File: config.mk
export PLATFORM = ihp-sg13g2
export DESIGN_NAME = ex_stage
export DESIGN_NICKNAME = d
export VERILOG_FILES = /design/src/rtl/ex_stage.sv
export SDC_FILE = /design/constraint.sdc
export NUM_CORES = 1
export LEC_CHECK = 0
export ABC_CLOCK_PERIOD_IN_PS = 6700
export CELL_PAD_IN_SITES_DETAIL_PLACEMENT = 1
export CELL_PAD_IN_SITES_GLOBAL_PLACEMENT = 2
export CORE_MARGIN = 24
export CORE_UTILIZATION = 40
export CTS_BUF_LIST = sg13g2_buf_8
export DETAILED_ROUTE_END_ITERATION = 12
export DONT_BUFFER_PORTS = 1
export MAX_ROUTING_LAYER = Metal4
export PLACE_DENSITY = 0.93
export SETUP_SLACK_MARGIN = 0.4
export SLEW_MARGIN = 20
export SYNTH_ARGS = -nofsm -noshare
export SYNTH_HDL_FRONTEND = slang
export SYNTH_SLANG_ARGS = --single-unit
File: constraint.sdc
create_clock -name clk -period 6.7 [get_ports clk]
set_input_delay 0 -clock clk [delete_from_list [all_inputs] [get_ports clk]]
set_output_delay 0 -clock clk [all_outputs]
set_load 0.01 [all_outputs]
File: src/rtl/ex_stage.sv
// rtl/ex_stage.sv - EX pipeline stage: ALU, branch-target adder, destination mux and EX/MEM latch
// Optional feature: define EX_OVF_TRAP_EN to trap signed overflow on R-type add/sub.
module ex_stage (
  input  logic        clk,
  input  logic        reset,
  input  logic        stall,
  input  logic        flush,
  input  logic [1:0]  ctlwb_in,
  input  logic [2:0]  ctlm_in,
  input  logic        regdst,
  input  logic [1:0]  aluop,
  input  logic        alusrc,
  input  logic [31:0] npc,
  input  logic [31:0] rdata1,
  input  logic [31:0] rdata2,
  input  logic [31:0] s_extendout,
  input  logic [5:0]  funct,
  input  logic [4:0]  instr_2016,
  input  logic [4:0]  instr_1511,
  output logic [1:0]  mem_ctlwb_out,
  output logic [2:0]  mem_ctlm_out,
  output logic [31:0] add_result,
  output logic        zero,
  output logic [31:0] alu_result,
  output logic [31:0] rdata2out,
  output logic [4:0]  muxout,
  output logic        ovf
);

  localparam logic [5:0] F_ADD = 6'b100000;
  localparam logic [5:0] F_SUB = 6'b100010;
  localparam logic [5:0] F_AND = 6'b100100;
  localparam logic [5:0] F_OR  = 6'b100101;
  localparam logic [5:0] F_SLT = 6'b101010;

  logic [31:0] alu_b, sum, diff, alu_res;
  logic        slt_bit, ovf_trap;

  assign alu_b   = alusrc ? s_extendout : rdata2;
  assign sum     = rdata1 + alu_b;
  assign diff    = rdata1 - alu_b;
  assign slt_bit = $signed(rdata1) < $signed(alu_b);

  always_comb begin
    alu_res = '0;
    case (aluop)
      2'b00: alu_res = sum;
      2'b01: alu_res = diff;
      2'b10: begin
        case (funct)
          F_ADD:   alu_res = sum;
          F_SUB:   alu_res = diff;
          F_AND:   alu_res = rdata1 & alu_b;
          F_OR:    alu_res = rdata1 | alu_b;
          F_SLT:   alu_res = {31'b0, slt_bit};
          default: alu_res = '0;
        endcase
      end
      default: alu_res = '0;
    endcase
  end

`ifdef EX_OVF_TRAP_EN
  // Signed overflow: operands agree in sign (add) or differ (sub) and the result sign flips.
  logic add_ovf, sub_ovf;
  assign add_ovf  = (rdata1[31] == alu_b[31]) && (sum[31]  != rdata1[31]);
  assign sub_ovf  = (rdata1[31] != alu_b[31]) && (diff[31] != rdata1[31]);
  assign ovf_trap = (aluop == 2'b10) &&
                    (((funct == F_ADD) && add_ovf) || ((funct == F_SUB) && sub_ovf));
`else
  assign ovf_trap = 1'b0;
`endif

  logic [1:0]  wb_q, wb_d;
  logic [2:0]  m_q, m_d;
  logic [31:0] add_q, add_d, alu_q, alu_d, r2_q, r2_d;
  logic        zero_q, zero_d, ovf_q, ovf_d;
  logic [4:0]  mux_q, mux_d;

  always_comb begin
    wb_d   = wb_q;
    m_d    = m_q;
    add_d  = add_q;
    zero_d = zero_q;
    alu_d  = alu_q;
    r2_d   = r2_q;
    mux_d  = mux_q;
    ovf_d  = ovf_q;
    if (!stall || flush) begin
      wb_d   = {ctlwb_in[1] & ~ovf_trap, ctlwb_in[0]};
      m_d    = ctlm_in;
      add_d  = npc + s_extendout;
      zero_d = (alu_res == 32'd0);
      alu_d  = alu_res;
      r2_d   = rdata2;
      mux_d  = regdst ? instr_1511 : instr_2016;
      ovf_d  = ovf_trap;
      // A bubble keeps the data path values but must not write back or touch memory.
      if (flush) begin
        wb_d  = '0;
        m_d   = '0;
        ovf_d = 1'b0;
      end
    end
  end

  always_ff @(posedge clk) begin
    if (reset) begin
      wb_q   <= '0;
      m_q    <= '0;
      add_q  <= '0;
      zero_q <= 1'b0;
      alu_q  <= '0;
      r2_q   <= '0;
      mux_q  <= '0;
      ovf_q  <= 1'b0;
    end else begin
      wb_q   <= wb_d;
      m_q    <= m_d;
      add_q  <= add_d;
      zero_q <= zero_d;
      alu_q  <= alu_d;
      r2_q   <= r2_d;
      mux_q  <= mux_d;
      ovf_q  <= ovf_d;
    end
  end

  assign mem_ctlwb_out = wb_q;
  assign mem_ctlm_out  = m_q;
  assign add_result    = add_q;
  assign zero          = zero_q;
  assign alu_result    = alu_q;
  assign rdata2out     = r2_q;
  assign muxout        = mux_q;
  assign ovf           = ovf_q;

endmodule

File: ihp-sg13g2_excerpts/config.mk
# Excerpt of ihp-sg13g2/config.mk
# A value set with ?= is a default, which the design's own settings replace.
export DONT_USE_CELLS += \
sg13g2_lgcp_1 \
sg13g2_sighold \
sg13g2_slgcp_1 \
sg13g2_dfrbp_2
export IO_PLACER_V ?= Metal2
export IO_PLACER_H ?= Metal3
export CORE_MARGIN ?= 17.5
export PLACE_DENSITY ?= 0.65
export MIN_ROUTING_LAYER    ?= Metal2
export MAX_ROUTING_LAYER    ?= Metal5
File: ihp-sg13g2_excerpts/tech.lef
# Excerpt of ihp-sg13g2/lef/sg13g2_tech.lef
LAYER Metal1
  TYPE ROUTING ;
  DIRECTION HORIZONTAL ;
  PITCH 0.42 ;
  WIDTH 0.16 ;
END Metal1
LAYER Metal2
  TYPE ROUTING ;
  DIRECTION VERTICAL ;
  PITCH 0.48 ;
  WIDTH 0.20 ;
END Metal2
LAYER Metal3
  TYPE ROUTING ;
  DIRECTION HORIZONTAL ;
  PITCH 0.42 ;
  WIDTH 0.20 ;
END Metal3
LAYER Metal4
  TYPE ROUTING ;
  DIRECTION VERTICAL ;
  PITCH 0.48 ;
  WIDTH 0.20 ;
END Metal4
LAYER Metal5
  TYPE ROUTING ;
  DIRECTION HORIZONTAL ;
  PITCH 0.42 ;
  WIDTH 0.20 ;
END Metal5
# Excerpt of ihp-sg13g2/lef/sg13g2_stdcell.lef
SITE CoreSite
  CLASS CORE ;
  SIZE 0.48 BY 3.78 ;
END CoreSite
File: ihp-sg13g2_excerpts/setRC.tcl
# Excerpt of ihp-sg13g2/setRC.tcl
# Resistance in kohm and capacitance in pF, per um of wire. Final timing uses extracted values instead.
set_layer_rc -layer Metal2 -resistance 2.53519E-03 -capacitance 1.69121E-04
set_layer_rc -layer Metal3 -resistance 1.54329E-03 -capacitance 1.82832E-04
set_layer_rc -layer Metal4 -resistance 6.31424E-04 -capacitance 1.66454E-04
set_layer_rc -layer Metal5 -resistance 6.84051E-04 -capacitance 8.57431E-05
set_wire_rc -signal -resistance 2.07259E-03 -capacitance 1.73072E-04
set_wire_rc -clock -resistance 2.48603E-03 -capacitance 1.44812E-04
File: ihp-sg13g2_excerpts/cells.lib
/* Excerpt of the cell library that the flow read, with its values unchanged. It holds, for a
   selection of cell families, the type with the most instances after synthesis. It also covers part
   of the worst setup path after layout. Some of that path's arcs have their delay table, in full.
   Of an arc's conditions, only those that set its delay on the path are kept. Everything else is
   left out. */
/* ihp-sg13g2/lib/sg13g2_stdcell_typ_1p20V_25C.lib */
library (sg13g2_stdcell_typ_1p20V_25C) {
  delay_model : table_lookup;
  capacitive_load_unit (1,pf);
  leakage_power_unit : "1pW";
  time_unit : "1ns";
  voltage_unit : "1V";
  nom_temperature : 25;
  nom_voltage : 1.2;
  operating_conditions (sg13g2_stdcell_typ_1p20V_25C) {
    process : 1;
    temperature : 25;
    voltage : 1.2;
  }
  lu_table_template (TIMING_DELAY_7x7ds1) {
    variable_1 : input_net_transition;
    variable_2 : total_output_net_capacitance;
  }
  cell (sg13g2_a21oi_1) {
    area : 9.072;
    cell_leakage_power : 114.477;
    pin (Y) {
      direction : "output";
      function : "!((A1*A2)+B1)";
    }
    pin (A1) {
      direction : "input";
      capacitance : 0.00301392;
      rise_capacitance : 0.00298592;
      fall_capacitance : 0.00304192;
    }
    pin (A2) {
      direction : "input";
      capacitance : 0.00304949;
      rise_capacitance : 0.00309582;
      fall_capacitance : 0.00300316;
    }
    pin (B1) {
      direction : "input";
      capacitance : 0.00287829;
      rise_capacitance : 0.0029488;
      fall_capacitance : 0.00280779;
    }
  }
  cell (sg13g2_a22oi_1) {
    area : 10.8486;
    pin (Y) {
      direction : "output";
      function : "!((A1*A2)+(B1*B2))";
      timing () {
        related_pin : "A1";
        timing_sense : negative_unate;
        timing_type : combinational;
        when : "(A2 * B1)";
        cell_fall (TIMING_DELAY_7x7ds1) {
          index_1 ("0.0186, 0.0966, 0.174, 0.3294, 0.6408, 1.263, 2.5074");
          index_2 ("0.001, 0.0234, 0.039, 0.0648, 0.108, 0.18, 0.3");
          values ( \
            "0.0444888, 0.13967, 0.203851, 0.309468, 0.486088, 0.779738, 1.26916", \
            "0.0760862, 0.181709, 0.246306, 0.351995, 0.528418, 0.822452, 1.31172", \
            "0.0964667, 0.219119, 0.286968, 0.394017, 0.570446, 0.864198, 1.35382", \
            "0.125164, 0.278817, 0.357611, 0.473245, 0.653671, 0.947439, 1.43627", \
            "0.165257, 0.368365, 0.467166, 0.605635, 0.80794, 1.11461, 1.60538", \
            "0.218782, 0.495993, 0.626001, 0.805434, 1.05386, 1.40935, 1.93562", \
            "0.289321, 0.667657, 0.847273, 1.08691, 1.41549, 1.86299, 2.49097" \
          );
        }
      }
    }
    pin (A1) {
      direction : "input";
      capacitance : 0.00310361;
      rise_capacitance : 0.00308057;
      fall_capacitance : 0.00312665;
    }
    pin (A2) {
      direction : "input";
      capacitance : 0.00309569;
      rise_capacitance : 0.00314706;
      fall_capacitance : 0.00304433;
    }
    pin (B1) {
      direction : "input";
      capacitance : 0.00303787;
      rise_capacitance : 0.00317505;
      fall_capacitance : 0.0029007;
    }
    pin (B2) {
      direction : "input";
      capacitance : 0.00301539;
      rise_capacitance : 0.00307879;
      fall_capacitance : 0.002952;
    }
  }
  cell (sg13g2_buf_1) {
    area : 7.2576;
    cell_leakage_power : 110.317;
    pin (X) {
      direction : "output";
      function : "A";
    }
    pin (A) {
      direction : "input";
      capacitance : 0.00226339;
      rise_capacitance : 0.00229273;
      fall_capacitance : 0.00223405;
    }
  }
  cell (sg13g2_nand2_1) {
    area : 7.2576;
    cell_leakage_power : 81.2456;
    pin (Y) {
      direction : "output";
      function : "!(A*B)";
    }
    pin (A) {
      direction : "input";
      capacitance : 0.00288593;
      rise_capacitance : 0.00292764;
      fall_capacitance : 0.00284422;
    }
    pin (B) {
      direction : "input";
      capacitance : 0.00297812;
      rise_capacitance : 0.00309603;
      fall_capacitance : 0.0028602;
    }
  }
  cell (sg13g2_nor2_1) {
    area : 7.2576;
    cell_leakage_power : 82.9235;
    pin (Y) {
      direction : "output";
      function : "!(A+B)";
    }
    pin (A) {
      direction : "input";
      capacitance : 0.00304068;
      rise_capacitance : 0.00301218;
      fall_capacitance : 0.00306918;
    }
    pin (B) {
      direction : "input";
      capacitance : 0.00291906;
      rise_capacitance : 0.00299277;
      fall_capacitance : 0.00284534;
    }
  }
  cell (sg13g2_nor4_2) {
    area : 21.7728;
    pin (Y) {
      direction : "output";
      function : "!(A+B+C+D)";
      timing () {
        related_pin : "A";
        timing_sense : negative_unate;
        timing_type : combinational;
        cell_rise (TIMING_DELAY_7x7ds1) {
          index_1 ("0.0186, 0.0966, 0.174, 0.3294, 0.6408, 1.263, 2.5074");
          index_2 ("0.001, 0.0468, 0.078, 0.1296, 0.216, 0.36, 0.6");
          values ( \
            "0.111204, 0.386114, 0.570494, 0.875226, 1.38517, 2.23498, 3.65122", \
            "0.13666, 0.41212, 0.597162, 0.9026, 1.41326, 2.26325, 3.67965", \
            "0.153314, 0.431654, 0.616906, 0.92241, 1.43355, 2.28362, 3.69974", \
            "0.175937, 0.465974, 0.651832, 0.95763, 1.47227, 2.31937, 3.73643", \
            "0.202236, 0.523651, 0.715443, 1.02435, 1.53574, 2.3867, 3.80406", \
            "0.226634, 0.61119, 0.819002, 1.14323, 1.66535, 2.51877, 3.93516", \
            "0.251214, 0.738489, 0.981652, 1.3404, 1.89618, 2.77534, 4.20275" \
          );
        }
      }
    }
    pin (A) {
      direction : "input";
      capacitance : 0.00575888;
      rise_capacitance : 0.00569235;
      fall_capacitance : 0.0058254;
    }
    pin (B) {
      direction : "input";
      capacitance : 0.00571716;
      rise_capacitance : 0.00569981;
      fall_capacitance : 0.0057345;
    }
    pin (C) {
      direction : "input";
      capacitance : 0.00567206;
      rise_capacitance : 0.00570015;
      fall_capacitance : 0.00564397;
    }
    pin (D) {
      direction : "input";
      capacitance : 0.00553397;
      rise_capacitance : 0.00571868;
      fall_capacitance : 0.00534926;
    }
  }
}
Word level (Yosys, flattened, before mapping):

Cells that the tools add are included.

* memories kept: 0
* RAM bits: 0
* memory bits (read-only): 0
* latch bits: 0
* word-level logic and storage cells: 30
* output and inout bits: 108
* register bits after elaboration: 107

* bitwise gates (word level): 2
* shift-type cells: 0
* reductions and logical operators: 4
* order comparisons: 1
* divide/modulo/power cells: 0
* equal/unequal tests: 7
* multiply operators: 0
* mux-type cells: 6
* $add $sub $neg: 3

Operators with widths (count)
* $pmux 32 s5: 1
* $pmux 32 s3: 1
* $add 32x32->32: 2
* $and 32x32->32: 1
* $logic_not 32->1: 1
* $lt 32x32->1: 1
* $mux 32: 1
* $or 32x32->32: 1
* $sub 32x32->32: 1
* $eq 6x6->1 const B: 5
* $mux 5: 1
* $mux 3: 1
* $eq 2x1->1 const B: 1
* $eq 2x2->1 const B: 1
* $logic_not 2->1: 1
* $mux 2: 1
* $logic_not 1->1: 1
* $logic_or 1x1->1: 1

Logic depth before layout (Yosys ltp):

* depth after elaboration: 5
* depth in mapped cells: 27

Least setup slack after synthesis:

OpenSTA, ideal clock, no wires.

* kind: input -> register
* from: input alusrc
* to: register zero_q, in the netlist zero
* required time: 6.583 ns
* stages on the path: 26
* library setup time: 0.117 ns
* slack: 3.767 ns
* arrival time: 2.815 ns
* cell sequence: buf_8 mux2_1 buf_4 and2_1 or3_1 buf_2 a221oi_1 buf_2 a21o_1 a21o_1 nand3b_1 buf_4 a221oi_1 buf_2 a21o_2 a22oi_1 buf_4 or4_1 buf_1 o21ai_1 a221oi_1 xor2_1 a221oi_1 nand4_1 nor4_2 a21o_1

* word-level cells in the longest chain between the ends: 5
* elaborated cells on any way between the ends: 9

Ends and longest elaborated chain
* start: declaration: line 12 `input logic alusrc,`
* $mux 32 *: line 39 `assign alu_b = alusrc ? s_extendout : rdata2;`
* $sub 32x32->32, or another cell as far along: line 41 `assign diff = rdata1 - alu_b;`
* $pmux 32 s5: line 50 `case (funct)`
* $pmux 32 s3 *: line 46 `case (aluop)`
* $logic_not 32->1 *: line 93 `zero_d = (alu_res == 32'd0);`
* end signal: assignment: line 121 `zero_q <= zero_d;`
* end: declaration: line 77 `logic zero_q, zero_d, ovf_q, ovf_d;`

Mark *: on every way between the ends. The rest lies on a longest branch, timed or not.
A chain may end at the register's enable or synchronous reset.

Final worst setup path:

Same ends and word-level chain as after synthesis.

Use of the excerpt's cells after synthesis:

Cells by type
* nand2_1: count 221, total area 1603.9 µm²
* a21oi_1: count 199, total area 1805.3 µm²
* nor2_1: count 186, total area 1349.9 µm²
* buf_1: count 173, total area 1255.6 µm²
* a22oi_1: count 17, total area 184.4 µm²
* nor4_2: count 5, total area 108.9 µm²
* other types (31): count 857, total area 13647.9 µm²
* all cells: count 1658, total area 19955.9 µm²

Slew, load and delay along the final worst setup path:

Extracted parasitics: loads include the wires, and delays are computed at the effective capacitance, not at the whole load.

* kind: input -> register
* arrival at the input port: 0.0000 ns

Arcs
* mux2_1: pins S->X, transitions rise->fall, wire delay to the input 0.0084 ns, input slew 0.0167 ns, fanout 2, load capacitance 0.0057 pF, arc delay 0.1517 ns, arrival at the output 0.1601 ns
* buf_1: pins A->X, transitions fall->fall, wire delay to the input 0.0000 ns, input slew 0.0411 ns, fanout 8, load capacitance 0.0330 pF, arc delay 0.1390 ns, arrival at the output 0.2991 ns
* nor2_1: pins B->Y, transitions fall->rise, wire delay to the input 0.0004 ns, input slew 0.1075 ns, fanout 1, load capacitance 0.0052 pF, arc delay 0.0878 ns, arrival at the output 0.3872 ns
* nor4_1: pins D->Y, transitions rise->fall, wire delay to the input 0.0001 ns, input slew 0.0743 ns, fanout 1, load capacitance 0.0045 pF, arc delay 0.0542 ns, arrival at the output 0.4415 ns
* a221oi_1: pins B1->Y, transitions fall->rise, wire delay to the input 0.0000 ns, input slew 0.0465 ns, fanout 5, load capacitance 0.0280 pF, arc delay 0.3475 ns, arrival at the output 0.7890 ns
* a21o_1: pins A2->X, transitions rise->rise, wire delay to the input 0.0006 ns, input slew 0.4012 ns, fanout 3, load capacitance 0.0204 pF, arc delay 0.2560 ns, arrival at the output 1.0457 ns
* a21o_1: pins A2->X, transitions rise->rise, wire delay to the input 0.0005 ns, input slew 0.0984 ns, fanout 1, load capacitance 0.0062 pF, arc delay 0.1351 ns, arrival at the output 1.1812 ns
* nand3b_1: pins C->Y, transitions rise->fall, wire delay to the input 0.0001 ns, input slew 0.0406 ns, fanout 3, load capacitance 0.0182 pF, arc delay 0.1728 ns, arrival at the output 1.3542 ns
* a221oi_1: pins A1->Y, transitions fall->rise, wire delay to the input 0.0002 ns, input slew 0.1733 ns, fanout 4, load capacitance 0.0205 pF, arc delay 0.3335 ns, arrival at the output 1.6879 ns
* a21o_2: pins B1->X, transitions rise->rise, wire delay to the input 0.0004 ns, input slew 0.3109 ns, fanout 3, load capacitance 0.0118 pF, arc delay 0.1651 ns, arrival at the output 1.8534 ns
* a22oi_1: pins A1->Y, transitions rise->fall, wire delay to the input 0.0001 ns, input slew 0.0483 ns, fanout 4, load capacitance 0.0219 pF, arc delay 0.1489 ns, arrival at the output 2.0024 ns
* nor4_2: pins A->Y, transitions fall->rise, wire delay to the input 0.0002 ns, input slew 0.1536 ns, fanout 5, load capacitance 0.0229 pF, arc delay 0.2814 ns, arrival at the output 2.2840 ns
* or3_1: pins B->X, transitions rise->rise, wire delay to the input 0.0003 ns, input slew 0.2456 ns, fanout 2, load capacitance 0.0105 pF, arc delay 0.1732 ns, arrival at the output 2.4575 ns
* a221oi_1: pins A1->Y, transitions rise->fall, wire delay to the input 0.0001 ns, input slew 0.0573 ns, fanout 2, load capacitance 0.0110 pF, arc delay 0.1153 ns, arrival at the output 2.5730 ns
* xor2_1: pins A->X, transitions fall->fall, wire delay to the input 0.0000 ns, input slew 0.1094 ns, fanout 1, load capacitance 0.0053 pF, arc delay 0.1319 ns, arrival at the output 2.7049 ns
* a221oi_1: pins B1->Y, transitions fall->rise, wire delay to the input 0.0001 ns, input slew 0.0716 ns, fanout 2, load capacitance 0.0104 pF, arc delay 0.1983 ns, arrival at the output 2.9033 ns
* nand4_1: pins B->Y, transitions rise->fall, wire delay to the input 0.0001 ns, input slew 0.1967 ns, fanout 1, load capacitance 0.0098 pF, arc delay 0.1982 ns, arrival at the output 3.1015 ns
* nor4_2: pins D->Y, transitions fall->rise, wire delay to the input 0.0002 ns, input slew 0.1544 ns, fanout 1, load capacitance 0.0078 pF, arc delay 0.1424 ns, arrival at the output 3.2441 ns
* a21o_1: pins A2->X, transitions rise->rise, wire delay to the input 0.0001 ns, input slew 0.1390 ns, fanout 1, load capacitance 0.0026 pF, arc delay 0.1363 ns, arrival at the output 3.3804 ns

* arrival time: 3.3805 ns
* required time: 6.8186 ns
* slack: 3.4381 ns

==> results.yml <==
sta:
  setup_slack_ps: 3440
  drv_fanout: 1
  finClkSkew_ps: 0
  clock.fmax_mhz: 307
  hold_viol_final: 0
  post-route-period-util_pct: 48.7
  relSlewSlack_pct: 81.7
  fin_tns_setup_ps: 0
  slew_violations: 0
  worstMarginPinSlew_ps: 460
  report.final.setup_viol: 0
  fin_crit_ps: 3260
  rsz0062_at_grt: "no"
global_routing:
  grt.overflow.total: 0
  grt_usage_pct: 14.5
  grt_pass1_vias: 11400
  grt_start_max_net_pins: 98
  antenna_found_initial: 0
  grt_pass1_wl_um: 88200
routing:
  vias_per_cell: 6.65
  wl_per_cell_um: 35.6
  drtIter0Drc: 695
  wl_um: 61600
  dr.pass1.iters: 5
  drc_errors: 0
  ant_nets: 0
  num_vias: 11500
outcome:
  status: "finished, violations left"
  violations: "max-fanout violations"
placed_design:
  gp_congestion: 0.766
  dp_slack_ps: 3170
  place_hpwl_um: 47800
  port-buffer-count: 0
die:
  fp.dieArea_mm2: 0.0736
  coreArea_mm2: 0.0489
  fp.dieH_um: 271
  start_util_pct: 40.8
  io_pins: 265
  taps: 0
  std_cell_rows: 58
  die_w_um: 271
worst_setup_path:
  rr_worst_depth: 3
  cpPeakStageDelay_ps: 350
  rrSetupSlack_ps: 5790
  cp.arrival_ps: 3380
  required_ps: 6820
  regToRegEndpoint: "mem_ctlm_out[0]$_SDFFE_PP0P_"
  criticalPathCategory: "in -> reg"
  critical_path_peak_fanout: 58
  crit_top_cell: "a221oi_1"
  r2r-start: "mem_ctlm_out[0]$_SDFFE_PP0P_"
  end_kind: "register"
  start_kind: "input pin"
  crit_slowest_cell: "a221oi_1"
  crit_chain: "mux2_1 > buf_1 > nor2_1 > nor4_1 > a221oi_1 > a21o_1 > a21o_1 > nand3b_1 > a221oi_1 > a21o_2 > a22oi_1 > nor4_2 > or3_1 > a221oi_1 > xor2_1 > a221oi_1 > nand4_1 > nor4_2 > a21o_1"
clock_tree:
  cts_root_buffer: "buf_8"
  cts.sinks: 107
  cts_tree: "built"
  cts_inserted_buffers: 17
  htreeDepth: 4
  clock_latency_ps: 240
  cts_max_path_buffers: 2
  clkTransAtPathRegs_ps: 40
yosys:
  syn_avg_cell_area_um2: 12.0
  ys_seq_area_share_pct: 26.3
  muxShareOfSynthArea_pct: 3.10
  synth_seq_cells: 107
  syn-cell-area_mm2: 0.0200
  yosys_warnings: 1
  syn_inst: 1658
  synth-simple-area-share_pct: 28.9
  synth_cell_types: 37
  synth_compound_area_share_pct: 21.4
  synth_xor_area_share_pct: 9.82
  synth_comb_area_leader: "simple AND/OR/NAND/NOR gates"
power:
  switching_share_pct: 27.6
  p_leak_nw: 1650
  clkPwrFrac_pct: 20.8
  ir_drop_uv: 952
  p_sw_uw: 505
  internal_power_mw: 1.32
  power_density_mw_per_mm2: 86.0
  power_frac_comb_pct: 25.8
  power_frac_seq_pct: 53.3
worst_hold_path:
  hold-path-endpoint: "add_result[23]$_SDFFE_PP0P_"
  holdPathStages: 4
  hp-start: "npc[23]"
  worstHoldPathType: "in -> reg"
layout:
  syn_to_final_growth_pct: 6.54
  drive_gt1_share_pct: 1.56
  fillers: 3640
  nNetsFinal: 1883
  num_antenna_cells: 0
  final_common_cell: "nand2_1"
  final_cell_mix: "nand2_1 (221), a21oi_1 (199), nor2_1 (186)"
run:
  maxCapViolCount: 0
-- logic make-up after synthesis --
family,count (synthesis)
simple gates,684
compound gates,425
buf+inv,271
xor+xnor,135
flops,107
mux,34
other cells,2
-- what timing repair did --
| item | in CTS | in global routing |
|---|---|---|
| resized for setup | 0 | 0 |
| hold endpoints to repair | 99 | 0 |
| setup buffers | 0 | 0 |
| setup endpoints to repair | 0 | 0 |
| hold buffers | 81 | 0 |
-- worst max path at each step --
stage,end,start,slack (ps),cells after the start
2_1_floorplan,zero$_SDFFE_PP0P_,alusrc,3770,26
3_3_place_gp,zero$_SDFFE_PP0P_,alusrc,3340,19
3_5_place_dp,zero$_SDFFE_PP0P_,alusrc,3170,19
4_1_cts,zero$_SDFFE_PP0P_,alusrc,3430,19
5_1_grt,zero$_SDFFE_PP0P_,alusrc,3080,19
6_report,zero$_SDFFE_PP0P_,alusrc,3440,19
-- synthesized netlist by cell type (all sizes together) --
cell type	number	area share, %
a21o	36	2.3
a21oi	199	9.0
a221oi	48	3.5
a22oi	17	0.92
and2	36	1.6
and3	7	0.45
and4	10	0.73
buf	215	8.9
dfrbpq	107	26
inv	56	1.5
mux2	34	3.1
nand2	222	8.1
nand2b	32	1.5
nand3	35	1.6
nand3b	4	0.25
nand4	14	0.76
nor2	186	6.8
nor2b	19	0.86
nor3	59	2.8
nor4	23	1.5
o21ai	125	5.7
or2	23	1.0
or3	7	0.45
or4	7	0.51
tiehi	1	0.036
tielo	1	0.036
xnor2	96	7.0
xor2	39	2.8
-- power groups by stage --
stage	sequential (mW)	clock (mW)	combinational (mW)
detailed placement	0.988	0	0.415
CTS	0.978	0.391	0.465
finish	0.976	0.381	0.472
floorplan	0.966	0	0.386
global route	0.981	0.413	0.522
global placement	0.987	0	0.403
-- sequential cells by signal (all words and copies together) (netlist names) --
| signal | flops |
|---|---|
| alu_result | 32 |
| rdata2out | 32 |
| mem_ctlm_out | 3 |
| muxout | 5 |
| add_result | 32 |
| mem_ctlwb_out | 2 |
| zero | 1 |
-- layout make-up --
cell class              count  area (um^2)  share of cell area [%]
clock buffers              17          401                    1.89
clock inverters             5         27.2                   0.128
inverters                  56          305                    1.43
multi-input cells        1278        12600                    59.4
flip-flops and latches    107         5240                    24.7
tie cells                 108          784                    3.69
repair buffers            158         1880                    8.85
-- stage by stage --
step                      hold slack (ps)  utilization, %  total power [mW]  instances  instance area, um^2
after floorplan                       110               -              1.35       1764                20700
after global placement               63.9            39.6              1.39       1608                19400
after detailed placement             65.0            39.6              1.40       1608                19400
after CTS                            1.07            43.2              1.83       1711                21100
after global routing                 7.63            43.4              1.92       1729                21300
final                                22.8            43.4              1.83       1729                21300
-- worst max-delay path: cells and delay by family --
kind	cells	cell delay, ps
AOI/OAI and AO/OA	9	1860
buffers and inverters	1	140
xor gates and xnor gates	1	130
muxes	1	150
and+or+nand+nor	7	1100
-- per-layer routing --
metal   track usage (%)  share of wire, %  wire (um)
Metal3             16.2                43      26300
Metal2             26.7                54      33100
Metal5                -                 0          0
Metal4            0.211               3.6       2250
Power figures use the tool's default switching activity.
